### src/rtl/car_drive.sv
// car_drive: elevator car hoist drive. Takes a target floor, ramps the motor slow/fast/slow, counts floors, reports arrival.
// Latency: outputs registered; motion starts the cycle after acceptance, arrival d*TRAVEL_CYCLES+1 cycles later plus any halt cycles.
// Backpressure: cmd_ready is high only while idle with stop_req low; requests offered while busy are held by the source.
// Ports: clk/reset (async, active-high); cmd_valid/cmd_ready/cmd_floor request handshake; stop_req level stop;
//        engine_up/engine_down motor drive (00 off, 01 slow, 10 fast); floor_pos, moving, reached, cmd_err, level_display status.
module car_drive #(
  parameter int FLOORS        = 6,
  parameter int FLOOR_W       = 3,
  parameter int TRAVEL_CYCLES = 16,
  parameter int ACCEL_CYCLES  = 4
) (
  input  logic               clk,
  input  logic               reset,
  input  logic               cmd_valid,
  output logic               cmd_ready,
  input  logic [FLOOR_W-1:0] cmd_floor,
  input  logic               stop_req,
  output logic [1:0]         engine_up,
  output logic [1:0]         engine_down,
  output logic [FLOOR_W-1:0] floor_pos,
  output logic               moving,
  output logic               reached,
  output logic               cmd_err,
  output logic [FLOORS-1:0]  level_display
);

  localparam int SEG_W = (TRAVEL_CYCLES > 1) ? $clog2(TRAVEL_CYCLES) : 1;
  localparam int ACC_W = $clog2(ACCEL_CYCLES + 1);

  localparam logic [SEG_W-1:0]   SEG_LAST    = SEG_W'(TRAVEL_CYCLES - 1);
  localparam logic [SEG_W-1:0]   DECEL_START = SEG_W'(TRAVEL_CYCLES - ACCEL_CYCLES);
  localparam logic [ACC_W-1:0]   ACC_DONE    = ACC_W'(ACCEL_CYCLES);
  localparam logic [FLOOR_W:0]   FLOOR_LIM   = (FLOOR_W + 1)'(FLOORS);
  localparam logic [1:0]         SPD_OFF     = 2'b00;
  localparam logic [1:0]         SPD_SLOW    = 2'b01;
  localparam logic [1:0]         SPD_FAST    = 2'b10;

  typedef enum logic [1:0] {IDLE, MOVE, HALT, ARRIVE} state_t;

  state_t             state, state_n;
  logic [SEG_W-1:0]   seg_cnt, seg_n;
  logic [ACC_W-1:0]   acc_cnt, acc_n;
  logic [FLOOR_W-1:0] target, target_n;
  logic [FLOOR_W-1:0] pos_n;
  logic               dir_up, dir_up_n;
  logic               idle_q;
  logic               err_n;
  logic               final_seg;
  logic               slow;
  logic [1:0]         speed;

  // idle_q is a registered "in IDLE" flag so cmd_ready stays low through reset;
  // stop_req gates it combinationally so a stop blocks acceptance immediately.
  assign cmd_ready = idle_q & ~stop_req;

  always_comb begin
    state_n  = state;
    seg_n    = seg_cnt;
    acc_n    = acc_cnt;
    pos_n    = floor_pos;
    target_n = target;
    dir_up_n = dir_up;
    err_n    = 1'b0;

    case (state)
      IDLE: begin
        if (cmd_valid && cmd_ready) begin
          if ({1'b0, cmd_floor} >= FLOOR_LIM) begin
            err_n = 1'b1;
          end else if (cmd_floor == floor_pos) begin
            state_n = ARRIVE;
          end else begin
            target_n = cmd_floor;
            dir_up_n = (cmd_floor > floor_pos);
            seg_n    = '0;
            acc_n    = '0;
            state_n  = MOVE;
          end
        end
      end
      MOVE: begin
        if (acc_cnt != ACC_DONE) acc_n = acc_cnt + ACC_W'(1);
        if (seg_cnt == SEG_LAST) begin
          seg_n = '0;
          pos_n = dir_up ? floor_pos + FLOOR_W'(1) : floor_pos - FLOOR_W'(1);
        end else begin
          seg_n = seg_cnt + SEG_W'(1);
        end
        // Arrival wins over a stop sampled on the same edge: the motion is already complete.
        if (pos_n == target)  state_n = ARRIVE;
        else if (stop_req)    state_n = HALT;
      end
      HALT: begin
        if (!stop_req) begin
          state_n = MOVE;
          acc_n   = '0;
        end
      end
      ARRIVE: state_n = IDLE;
      default: state_n = IDLE;
    endcase

    // Outputs are registered from next-state values, so they describe the cycle being entered.
    final_seg = dir_up_n ? (pos_n + FLOOR_W'(1) == target_n) : (pos_n == target_n + FLOOR_W'(1));
    slow      = (acc_n < ACC_DONE) || (final_seg && (seg_n >= DECEL_START));
    speed     = (state_n == MOVE) ? (slow ? SPD_SLOW : SPD_FAST) : SPD_OFF;
  end

  always_ff @(posedge clk or posedge reset) begin
    if (reset) begin
      state         <= IDLE;
      seg_cnt       <= '0;
      acc_cnt       <= '0;
      target        <= '0;
      dir_up        <= 1'b0;
      idle_q        <= 1'b0;
      floor_pos     <= '0;
      engine_up     <= SPD_OFF;
      engine_down   <= SPD_OFF;
      moving        <= 1'b0;
      reached       <= 1'b0;
      cmd_err       <= 1'b0;
      level_display <= FLOORS'(1);
    end else begin
      state         <= state_n;
      seg_cnt       <= seg_n;
      acc_cnt       <= acc_n;
      target        <= target_n;
      dir_up        <= dir_up_n;
      idle_q        <= (state_n == IDLE);
      floor_pos     <= pos_n;
      engine_up     <= dir_up_n ? speed : SPD_OFF;
      engine_down   <= dir_up_n ? SPD_OFF : speed;
      moving        <= (state_n == MOVE);
      reached       <= (state_n == ARRIVE);
      cmd_err       <= err_n;
      level_display <= {{(FLOORS-1){1'b0}}, 1'b1} << pos_n;
    end
  end

endmodule

### config.mk
export PLATFORM = ihp-sg13g2
export DESIGN_NAME = car_drive
export DESIGN_NICKNAME = d
export VERILOG_FILES = /design/src/rtl/car_drive.sv
export SDC_FILE = /design/constraint.sdc
export NUM_CORES = 1
export LEC_CHECK = 0
export ABC_CLOCK_PERIOD_IN_PS = 1500
export BUFFER_PORTS_ARGS = -buffer_cell sg13g2_buf_2
export CORE_ASPECT_RATIO = 1.1
export CORE_MARGIN = 18
export CORE_UTILIZATION = 35
export CTS_BUF_LIST = sg13g2_buf_2
export DETAILED_ROUTE_END_ITERATION = 12
export PLACE_DENSITY = 0.59
export SYNTH_ARGS = -nofsm -noshare
export SYNTH_HDL_FRONTEND = slang
export SYNTH_SLANG_ARGS = --single-unit
### constraint.sdc
create_clock -name clk -period 1.5 [get_ports clk]
set_input_delay 0 -clock clk [delete_from_list [all_inputs] [get_ports clk]]
set_output_delay 0 -clock clk [all_outputs]
set_load 0.01 [all_outputs]
Word-level counts from Yosys, hierarchy flattened
Index checks and enable logic that the tools add are counted.
{"block": "word_totals", "ff_bits": 30, "elab_cells": 80}
{"block": "classes", "n_addsub": 6, "magnitude_cmp": 4, "n_eq_ne": 11, "n_shift": 1, "mux": 38, "n_bitwise": 2, "n_reduce_logical": 5}
{"operator": "$mux W3", "n": 13}
{"operator": "$mux W2", "n": 10}
{"operator": "$mux W4", "n": 4}
{"operator": "$add A3 B1 Y3 const B", "n": 4}
{"operator": "$eq A3 B3 Y1", "n": 4}
{"operator": "$pmux W3 S3", "n": 1}
{"operator": "$mux W1", "n": 8}
{"operator": "$pmux W2 S4", "n": 1}
{"operator": "$pmux W4 S2", "n": 1}
{"operator": "$eq A2 B2 Y1 const B", "n": 3}
{"operator": "$shl A1 B3 Y6 const A", "n": 1}
{"operator": "$add A4 B1 Y4 const B", "n": 1}
{"operator": "$eq A2 B1 Y1 const B", "n": 2}
{"operator": "$eq A4 B4 Y1 const B", "n": 1}
{"operator": "$ge A4 B4 Y1 const B", "n": 1}
{"operator": "$logic_not A2 Y1", "n": 2}
{"operator": "$ge A3 B3 Y1 const B", "n": 1}
{"operator": "$gt A3 B3 Y1", "n": 1}
{"operator": "$lt A3 B3 Y1 const B", "n": 1}
{"operator": "$ne A3 B3 Y1 const B", "n": 1}
{"operator": "$sub A3 B1 Y3 const B", "n": 1}
{"operator": "$logic_and A1 B1 Y1", "n": 2}
{"operator": "$and A1 B1 Y1", "n": 1}
{"operator": "$logic_or A1 B1 Y1", "n": 1}
{"operator": "$not A1 Y1", "n": 1}

Depth between registers and ports, before layout
Gate-level depths: netlist of run 1.
{"block": "depth", "word_depth": 13, "depth_mapped": 11, "mapped_depth_nobuf": 10}

Worst setup path after synthesis of run 1
Ideal clock, no wire load.
{"block": "synth_path", "path_kind": "register to register", "startpoint": "register seg_cnt[0]", "endpoint": "register engine_down[0]", "setup_time_ps": 119, "arrival_time_ps": 1523, "required_time_ps": 1381, "slack_ps": -142, "path_stages_with_launch": 11, "path_cell_list": "dfrbpq_1 > nand4_1 > nor3_2 > nand2b_1 > and2_2 > inv_4 > nor4_2 > or3_1 > a22oi_1 > a221oi_1 > and3_1"}
{"block": "synth_between", "elab_chain_cells": 12, "word_cells_on_any_way": 24}
{"item": "from (decl)", "line": "41", "rtl": "logic [SEG_W-1:0] seg_cnt, seg_n;"}
{"item": "from (signal assigned)", "line": "126", "rtl": "seg_cnt <= seg_n;"}
{"item": "$eq A4 B4 Y1 *", "line": "83", "rtl": "if (seg_cnt == SEG_LAST) begin"}
{"item": "$mux W3 *", "line": "83"}
{"item": "$mux W3 * (2 in a row)", "line": "65", "rtl": "case (state)"}
{"item": "named net pos_n[1]", "line": "44", "rtl": "logic [FLOOR_W-1:0] pos_n;"}
{"item": "$add A3 B1 Y3", "line": "104", "rtl": "final_seg = dir_up_n ? (pos_n + FLOOR_W'(1) == target_n) : (pos_n == target_n + FLOOR_W'(1));"}
{"item": "$eq A3 B3 Y1", "line": "104"}
{"item": "$mux W1 *", "line": "104"}
{"item": "$logic_and A1 B1 Y1 *", "line": "105", "rtl": "slow = (acc_n < ACC_DONE) || (final_seg && (seg_n >= DECEL_START));"}
{"item": "$logic_or A1 B1 Y1 *", "line": "105"}
{"item": "$mux W2 * (2 in a row)", "line": "106", "rtl": "speed = (state_n == MOVE) ? (slow ? SPD_SLOW : SPD_FAST) : SPD_OFF;"}
{"item": "$mux W2 *", "line": "133", "rtl": "engine_down <= dir_up_n ? SPD_OFF : speed;"}
{"item": "to (signal assigned)", "line": "133"}
{"item": "to (decl)", "line": "19", "rtl": "output logic [1:0] engine_down,"}
Mark *: on every way through the listed nets, which the timed path passes. The rest lies on a longest branch. The select of a mux whose other input is x is not followed.

Final worst setup path of run 1
{"block": "layout_path", "startpoint": "register state[1]", "endpoint": "register engine_up[0]"}
{"block": "layout_between", "elab_chain_cells": 10, "word_cells_on_any_way": 28}
{"item": "from (decl)", "line": "40", "rtl": "state_t state, state_n;"}
{"item": "from (signal assigned)", "line": "125", "rtl": "state <= state_n;"}
{"item": "$eq A2 B1 Y1 or $logic_not A2 Y1 (tied branches)", "line": "65"}
{"item": "$mux W3", "line": "65"}
{"item": "$add A3 B1 Y3", "line": "104"}
{"item": "$eq A3 B3 Y1", "line": "104"}
{"item": "$mux W1", "line": "104"}
{"item": "$logic_and A1 B1 Y1", "line": "105"}
{"item": "$logic_or A1 B1 Y1", "line": "105"}
{"item": "$mux W2 (2 in a row)", "line": "106"}
{"item": "$mux W2 *", "line": "132", "rtl": "engine_up <= dir_up_n ? speed : SPD_OFF;"}
{"item": "to (signal assigned)", "line": "132"}
{"item": "to (decl)", "line": "18", "rtl": "output logic [1:0] engine_up,"}
Every way passes the cells marked *; elsewhere a longest branch is shown, timed or not.

==> results of run 1 <==
per-stage QoR:
step	hold slack [ps]	power [mW]	setup slack (ps)	TNS (ps)	area (um^2)
detailed placement	227.7	2.767	-158.4	-516.6	3848
floorplan	46.27	2.357	-67.84	-128.4	3288
global placement	229.0	2.764	-119.8	-336.3	3848
finish	34.48	3.207	-87.29	-341.2	4111
CTS	32.49	3.196	-104.7	-411.9	4048
global route	20.11	3.436	-202.4	-854.4	4111
path summary, 6_finish.rpt:
kind	from	end	slack [ps]	depth (start not counted)
worst max-delay path	state[1]	engine_up[0]	-90	9
worst min-delay path	cmd_floor[2]	target[2]	30	2
worst max register to register	state[1]	engine_up[0]	-90	9
worst min register to register	acc_cnt[1]	acc_cnt[1]	350	2
max in group asynchronous	reset	level_display[1]	1020	4
min in group asynchronous	reset	seg_cnt[1]	50	2
area by class of cell:
type                    count  area share (%)
clock inverters             2          0.2648
inverters                  20           2.780
flip-flops and latches     30           36.14
multi-input cells         151           39.89
clock buffers              13           2.868
repair buffers             93           18.05
cells in the mapped netlist, types with 6 or more instances:
cell | n | share of area, %
xor2_1 | 7 | 3.1
inv_1 | 19 | 3.2
nand2_1 | 12 | 2.7
nor2b_1 | 13 | 3.6
a21oi_1 | 12 | 3.3
o21ai_1 | 16 | 4.4
nor2_1 | 8 | 1.8
dfrbpq_1 | 30 | 45
nor3_1 | 8 | 2.2
a22oi_1 | 11 | 3.6
and2_1 | 6 | 1.7
nand2b_1 | 7 | 1.9
flip-flops by register name (all words and copies together) (netlist names):
signal         flops
engine_up          2
dir_up             1
idle_q             1
moving             1
cmd_err            1
engine_down        2
floor_pos          3
reached            1
seg_cnt            4
acc_cnt            3
state              2
target             3
level_display      6
layout by cell type, fill, tap and decap left out, types with 2 or more instances in the layout:
| cell | instances |
|---|---|
| a21o_1 | 4 |
| a21oi_1 | 10 |
| a21oi_2 | 2 |
| a221oi_1 | 4 |
| a22oi_1 | 11 |
| and2_1 | 6 |
| and3_1 | 4 |
| and4_1 | 2 |
| buf_1 | 59 |
| buf_2 | 46 |
| dfrbpq_1 | 21 |
| dfrbpq_2 | 9 |
| inv_1 | 21 |
| mux2_1 | 4 |
| nand2_1 | 12 |
| nand2b_1 | 7 |
| nand2b_2 | 2 |
| nand3_1 | 5 |
| nand3b_1 | 2 |
| nand4_1 | 5 |
| nor2_1 | 7 |
| nor2_2 | 3 |
| nor2b_1 | 10 |
| nor2b_2 | 3 |
| nor3_1 | 6 |
| nor3_2 | 3 |
| nor4_1 | 3 |
| o21ai_1 | 16 |
| xnor2_1 | 5 |
| xor2_1 | 7 |
logic make-up after synthesis:
| kind of cell | after synthesis | share of synthesized area, % |
|---|---|---|
| AOI/OAI and AO/OA | 47 | 14.70 |
| xor gates and xnor gates | 12 | 5.310 |
| buffers and inverters | 26 | 6.472 |
| DFF | 30 | 44.81 |
| muxes | 4 | 2.213 |
| and+or+nand+nor | 88 | 26.50 |
power breakdown:
group	total (mW)	switching [mW]	internal, mW
sequential	1.55	0.110	1.44
combinational	1.29	0.682	0.607
clock	0.368	0.196	0.172
total	3.21	0.987	2.22
per-layer routing:
| layer | routed length (um) | vias up | part of all wire (%) |
|---|---|---|---|
| Metal1 | - | 946 | - |
| Metal2 | 3813 | 753 | 56 |
| Metal3 | 2626 | 38 | 39 |
| Metal4 | 331 | 0 | 4.9 |
| Metal5 | 0 | - | 0 |
timing repair:
| item | 4_1_cts | 5_1_grt |
|---|---|---|
| setup endpoints to repair | 7 | 9 |
| setup buffers | 6 | 5 |
| gates resized for setup | 10 | 7 |
| pin swaps | 11 | 15 |
==> key figures, run 1 <==
Setup path
  • Crit-path cells: nand2b_2 > buf_1 > nor4_1 > a221oi_1 > or3_2 > a21oi_1 > a22oi_1 > a221oi_1 > and3_1
  • CP Capture Type: flip-flop
  • Crit path launch type: flip-flop
  • Critical path's slowest cell: a221oi_1
  • CP Class: reg2reg
  • CP dominant cell by count: a221oi_1
  • Slowest stage delay, CP: 230 ps
  • Delay-heaviest family, CP: simple AND/OR/NAND/NOR gates
  • Buffers and inverters on the worst path: 1
  • Worst Path Max Fanout: 5
  • Worst Path Arrival: 1720 ps
  • Crit path required time: 1630 ps

Route
  • Routed length per instance: 21.92 um
  • DRC viols: 0
  • First-pass detailed-route iteration total: 4
  • Via count: 1,737
  • Post-DRT Antenna Nets: 0
  • Vias per inst: 5.621
  • Final WL: 6772 um
  • Initial DRC count: 144

CTS
  • Root cell of the clock tree: buf_2
  • Num CTS Buffers: 9
  • H-tree Lvls: 3
  • Worst-Skew Late Latency: 250 ps
  • Reg clk slew, reported paths: 60 ps
  • Post-CTS Hold Fix Bufs: 0
  • CTS tree: done
  • CTS sink count: 30
  • Clock Path Buffers: 2

Finish
  • Final Core Density: 45.63%
  • Storage cell area: 0.001486 mm^2
  • Synth-to-Final Area Change: 25.33%
  • Share of layout cells above drive strength 1: 24.60%
  • Area of the multi-input gates: 0.001640 mm^2
  • Fillers: 593
  • Antenna Cells: 0
  • Nets: 312
  • Fin cells: 309

Timing
  • Fmax: 630.0 MHz
  • Final period util: 105.8%
  • Final setup margin: -87.29 ps
  • Pins over their fanout limit: 0
  • Setup Viol. Count Final: 4
  • Normalized max-slew margin: 90.85%
  • Count of final hold-check violations: 0
  • Slew Limit Fails: 0
  • RSZ-0062 raised after global routing: true
  • Worst-Margin Slew: 229.4 ps
  • Min cycle time layout: 1587 ps
  • Final Skew: 12.73 ps

Floorplan
  • Tapcell Cnt: 0
  • Core Footprint: 0.009010 mm^2
  • Die Ht: 137.5 um
  • Die ar.: 0.01765 mm^2
  • Die width: 128.3 um
  • Row count: 26
  • Starting Density: 36.41%
  • # IOs: 24

Run status
  • Failing checks: setup timing
  • Status: complete, but fails checks

Yosys
  • Syn. warnings: 1
  • Yosys cell types: 36
  • Post-synthesis register bit count: 30
  • Post-synthesis sequential area ratio: 44.81%
  • Most frequently used flop master after synthesis: dfrbpq_1
  • Post-Synthesis Cells: 207
  • Mapped cell area: 0.003280 mm^2
  • Synthesized area per cell: 15.85 um^2
  • Net Count, Synth: 214

Flow run
  • Max-Cap Viols: 0

Global routing
  • Gr ovfl total: 0
  • First-pass GRT wire length: 10,720 um
  • Grt Metal4 use: 0.4395%
  • GR Util Metal2: 14.63%
  • Total GRT Usage: 5.582%
  • Largest net degree at the start of global routing: 9
  • Vias in the first global route: 1,804
  • Initial antenna violation count: 0
  • Metal3 Usage GRT: 7.945%
  • Gr busiest metal: Metal2

Hold path
  • Worst hold path class: in2reg

Placed design
  • Dpl hpwl: 5321 um
  • Dpl cells: 284
  • IO Port Bufs: 23
  • GPL Wtd Cong: 0.4828

Pwr
  • Leak pwr: 316.5 nW
  • Pwr dens: 780.0 mW/mm^2
  • Peak VDD IR: 5.347 mV
No activity file was read; power rests on OpenSTA's default activity.
==> run 2, diff against run 1 <==
PLACE_DENSITY = default   (was 0.59)
==> run 2 against run 1 <==
Net effect: the flow still finishes with violations (setup timing); combinational power increased by 6%; critical endpoint unchanged; sequential share of layout area decreased by 0.90 points; maximum frequency decreased by 0.58%.
==> key figures, run 2 (synthesis gave the netlist of run 1 again) <==
Global routing
  • Total GRT Usage: 5.616%
  • Vias in the first global route: 1,906
  • First-pass GRT wire length: 11,150 um
  • Gr ovfl total: 0
  • Initial antenna violation count: 0
  • Largest net degree at the start of global routing: 9

Route
  • Vias per inst: 5.731
  • Via count: 1,834
  • First-pass detailed-route iteration total: 6
  • DRC viols: 0
  • Initial DRC count: 88
  • Routed length per instance: 21.13 um
  • Post-DRT Antenna Nets: 0
  • Final WL: 6763 um

Setup path
  • CP Class: reg2reg
  • CP Capture Type: flip-flop
  • Slowest stage delay, CP: 210 ps
  • Crit path required time: 1630 ps
  • Crit path launch type: flip-flop
  • Crit-path cells: buf_2 > xor2_1 > nor3_2 > nand2b_1 > and2_2 > inv_4 > nor4_2 > or3_1 > a22oi_1 > a221oi_1 > buf_2 > and3_1
  • Worst Path Max Fanout: 4
  • Critical path's slowest cell: dfrbpq_2
  • CP dominant cell by count: buf_2
  • Worst Path Arrival: 1730 ps

Timing
  • Min cycle time layout: 1597 ps
  • Fmax: 626.3 MHz
  • Final period util: 106.4%
  • Pins over their fanout limit: 0
  • Count of final hold-check violations: 0
  • Worst-Margin Slew: 209.9 ps
  • Final Skew: 12.09 ps
  • RSZ-0062 raised after global routing: true
  • Normalized max-slew margin: 91.63%
  • Slew Limit Fails: 0
  • Setup Viol. Count Final: 4
  • Final setup margin: -96.62 ps

Pwr
  • Sequential share of power: 46.9%
  • Clk pwr share: 11.5%
  • Pwr dens: 784.9 mW/mm^2
  • Leak pwr: 315.1 nW
  • Int Pwr: 2.286 mW
  • Switching power share of the total: 30.74%
  • Gate power share: 41.5%
  • Peak VDD IR: 6.263 mV
  • Switching pwr: 1.015 mW

Finish
  • Reg with most FFs: level_display
  • Share of layout cells above drive strength 1: 24.38%
  • Nets: 322
  • Antenna Cells: 0
  • Largest regs: level_display: 6 flops, seg_cnt: 4 flops
  • Max reg flops: 6
  • Most frequent cells in the layout: 62 x buf_1, 51 x buf_2, 23 x dfrbpq_1, 21 x inv_1, 16 x o21ai_1
  • Final Core Density: 46.68%
  • Commonest non-fill, non-tap cell in the layout: buf_1
  • Synth-to-Final Area Change: 28.21%

Placed design
  • Dpl hpwl: 5299 um
  • IO Port Bufs: 23
  • GPL Wtd Cong: 0.4899
  • Post-place setup slack: -162.4 ps

CTS
  • Worst-Skew Late Latency: 250 ps
  • Clock Path Buffers: 2
  • Root cell of the clock tree: buf_2
  • H-tree Lvls: 3
  • Reg clk slew, reported paths: 60 ps
  • Num CTS Buffers: 9
  • CTS tree: done
  • CTS sink count: 30

Run status
  • Failing checks: setup timing
  • Status: complete, but fails checks

Floorplan
  • Row count: 26
  • Die Ht: 137.5 um
  • Die ar.: 0.01765 mm^2
  • Die width: 128.3 um
  • Tapcell Cnt: 0
  • Starting Density: 36.41%
  • Core Footprint: 0.009010 mm^2
  • # IOs: 24

Flow run
  • Max-Cap Viols: 0

Hold path
  • Worst hold path class: in2async
-- run 2: cell count changes in the layout (fill, tap and decap cells not counted), sizes merged --
cell | before | now
buf | 106 | 116
dlygate4sd3 | 0 | 1
-- run 2: power by group through the flow --
stage                     Combinational (mW)  Sequential [mW]  Clock, mW
after floorplan                        0.792             1.57          0
after global placement                  1.24             1.56          0
after detailed placement                1.26             1.56          0
after CTS                               1.36             1.55      0.400
after global routing                    1.52             1.57      0.442
final                                   1.37             1.55      0.381
-- run 2: metrics by stage --
| step | hold WS (ps) | instances | setup TNS (ps) | total power [mW] | cell area [um^2] |
|---|---|---|---|---|---|
| global route | 61.27 | 320 | -1172 | 3.529 | 4206 |
| global placement | 228.4 | 295 | -366.3 | 2.797 | 3939 |
| floorplan | 46.27 | 207 | -128.4 | 2.357 | 3288 |
| CTS | 61.03 | 318 | -237.1 | 3.305 | 4188 |
| finish | 71.14 | 320 | -305.8 | 3.301 | 4206 |
| detailed placement | 229.1 | 295 | -567.5 | 2.824 | 3939 |
-- run 2: worst paths after layout --
check	end	cells past startpoint	from	slack, ps
worst max register to register	engine_up[0]	12	floor_pos[0]	-100
worst min-delay path	engine_down[1]	2	reset	70
min in group clk	target[0]	4	cmd_floor[0]	110
max in group asynchronous	level_display[1]	4	reset	1010
worst max-delay path	engine_up[0]	12	floor_pos[0]	-100
worst min register to register	acc_cnt[0]	2	acc_cnt[0]	370
-- run 2: layer usage --
metal   GRT usage (%)  vias up  wire length, um
Metal4              0        5              224
Metal3          8.770       45             2841
Metal1              -      965                -
Metal5              0        -               54
Metal2          14.19      819             3643
-- run 2: layout make-up --
type | count | area (um^2)
clock buffer | 14 | 127.0
multi-input combinational | 151 | 1626
clock inverter | 2 | 10.89
sequential | 30 | 1482
inverter | 20 | 114.3
timing repair buffer | 103 | 845.5
fill | 571 | 4805
-- run 2: critical path: cells and delay by family, from the launching register on --
family                 cells  cell delay [ps]
XOR/XNOR                   1              110
AO/OA/AOI/OAI              2              220
buffers and inverters      3              240
flip-flops                 1              210
AND/OR/NAND/NOR            6              700
-- run 2: timing repair --
item                                    CTS  global route
setup buffers                             6             2
pin swaps                                12             4
gates resized for setup                  11             1
hold endpoints to repair                  1             0
hold buffers                              1             0
endpoints found under the setup margin    7             8
==> run 3, diff against run 2 <==
HOLD_SLACK_MARGIN = 0.08   (was default)
==> run 3 against run 2 <==
Net effect: the flow still finishes with violations (setup timing); clock power barely moved; global-route usage about the same; sequential cell count did not move; clock skew hardly changed; maximum frequency about the same; sequential power about the same; non-clock buffer count is 1 higher; first-iteration DRC count rose by 17%; highest routed layer unchanged.
==> key figures, run 3 (synthesis gave the netlist of run 1 again) <==
Floorplan
  • Starting Density: 36.41%
  • Row count: 26
  • Tapcell Cnt: 0
  • Die ar.: 0.01765 mm^2
  • Core Footprint: 0.009010 mm^2
  • Die Ht: 137.5 um
  • Die width: 128.3 um
  • # IOs: 24

Global routing
  • Initial antenna violation count: 0
  • First-pass GRT wire length: 11,160 um
  • Total GRT Usage: 5.622%
  • Gr ovfl total: 0
  • Vias in the first global route: 1,912
  • Largest net degree at the start of global routing: 9

Timing
  • Final setup margin: -95.85 ps
  • Slew Limit Fails: 0
  • Final Skew: 12.18 ps
  • Pins over their fanout limit: 0
  • Final period util: 106.4%
  • Setup Viol. Count Final: 4
  • Hold Slack: 105.5 ps
  • RSZ-0062 raised after global routing: true
  • Fmax: 626.6 MHz
  • Min cycle time layout: 1596 ps
  • Count of final hold-check violations: 0
  • Normalized max-slew margin: 91.63%
  • Worst-Margin Slew: 209.9 ps

Hold path
  • Worst hold path class: in2reg

Setup path
  • Worst Path Arrival: 1730 ps
  • Crit path launch type: flip-flop
  • Crit path required time: 1630 ps
  • Setup slack, reg-to-reg: -100 ps
  • Worst Path Max Fanout: 4
  • CP Class: reg2reg
  • CP Capture Type: flip-flop

Route
  • Vias per inst: 5.738
  • Post-DRT Antenna Nets: 0
  • Via count: 1,842
  • First-pass detailed-route iteration total: 5
  • Metal4 wire len: 196 um
  • WL Metal3: 2841 um
  • Routed length per instance: 21.12 um
  • DRC viols: 0
  • Final WL: 6780 um
  • DRT Metal2 WL: 3690 um
  • Initial DRC count: 103

CTS
  • CTS tree: done
  • Worst-Skew Late Latency: 250 ps
  • Reg clk slew, reported paths: 60 ps
  • Clock Path Buffers: 2
  • H-tree Lvls: 3
  • CTS sink count: 30
  • Num CTS Buffers: 9
  • Root cell of the clock tree: buf_2

Pwr
  • Pwr dens: 782.7 mW/mm^2
  • Peak VDD IR: 6.309 mV
  • Leak pwr: 314.7 nW

Flow run
  • Max-Cap Viols: 0

Finish
  • Most frequent cells in the layout: 62 x buf_1, 51 x buf_2, 23 x dfrbpq_1, 21 x inv_1, 16 x o21ai_1
  • Nets: 323
  • Fillers: 569
  • Final instance area: 0.004222 mm^2
  • Max reg flops: 6
  • Commonest non-fill, non-tap cell in the layout: buf_1
  • Synth-to-Final Area Change: 28.71%
  • Largest regs: level_display: 6 flops, seg_cnt: 4 flops
  • Final Core Density: 46.86%
  • Reg with most FFs: level_display
  • Antenna Cells: 0
  • Share of layout cells above drive strength 1: 24.30%

Run status
  • Status: complete, but fails checks
  • Failing checks: setup timing

Placed design
  • GPL Wtd Cong: 0.4899
  • Dpl cell area: 0.003939 mm^2
  • IO Port Bufs: 23
  • Dpl hpwl: 5299 um
  • Post-place setup slack: -162.4 ps
run 3: where the power goes:
group          internal (mW)  total (mW)  switching (mW)
sequential              1.44        1.55           0.112
clock                  0.184       0.380           0.196
combinational          0.665        1.37           0.709
total                   2.29        3.30            1.02
run 3: through the flow:
| stage | setup TNS, ps | power, mW | instances |
|---|---|---|---|
| final | -307.9 | 3.305 | 321 |
| after global placement | -366.3 | 2.797 | 295 |
| after CTS | -237.1 | 3.306 | 319 |
| after global routing | -1172 | 3.530 | 321 |
| after floorplan | -128.4 | 2.357 | 207 |
| after detailed placement | -567.5 | 2.824 | 295 |
run 3: layout make-up:
cell class | instances | area (um^2) | share of cell area [%]
flip-flops and latches | 30 | 1482 | 35.11
clock buffers | 14 | 127.0 | 3.008
multi-input cells | 151 | 1626 | 38.50
inverters | 20 | 114.3 | 2.707
repair buffers | 104 | 861.8 | 20.41
clock inverters | 2 | 10.89 | 0.2578
run 3: final timing paths:
kind | cells after the start | end | from
worst min register to register | 2 | acc_cnt[0] | acc_cnt[0]
max in group asynchronous | 5 | level_display[1] | reset
worst max register to register | 12 | engine_up[0] | floor_pos[0]
min in group asynchronous | 3 | engine_down[1] | reset
worst max-delay path | 12 | engine_up[0] | floor_pos[0]
worst min-delay path | 4 | target[0] | cmd_floor[0]
run 3: per-layer routing:
metal   GRT usage (%)  vias up  part of all wire [%]
Metal1              -      967                     -
Metal2          14.19      826                    54
Metal3          8.791       45                    42
Metal4              0        4                   2.9
Metal5              0        -                  0.77
run 3: timing repair:
action,in CTS,in global routing
gates resized for setup,11,1
setup buffers,6,2
pin swaps,12,4
endpoints found under the hold margin,6,0
setup endpoints to repair,7,8
hold buffers,2,0
run 3: critical path, cell delays in order (launching register included):
cell and delay, ps:
dfrbpq_2 210, buf_2 90, xor2_1 110, nor3_2 110, nand2b_1 110, and2_2 120
inv_4 30, nor4_2 120, or3_1 120, a22oi_1 70, a221oi_1 150, buf_2 120
and3_1 120
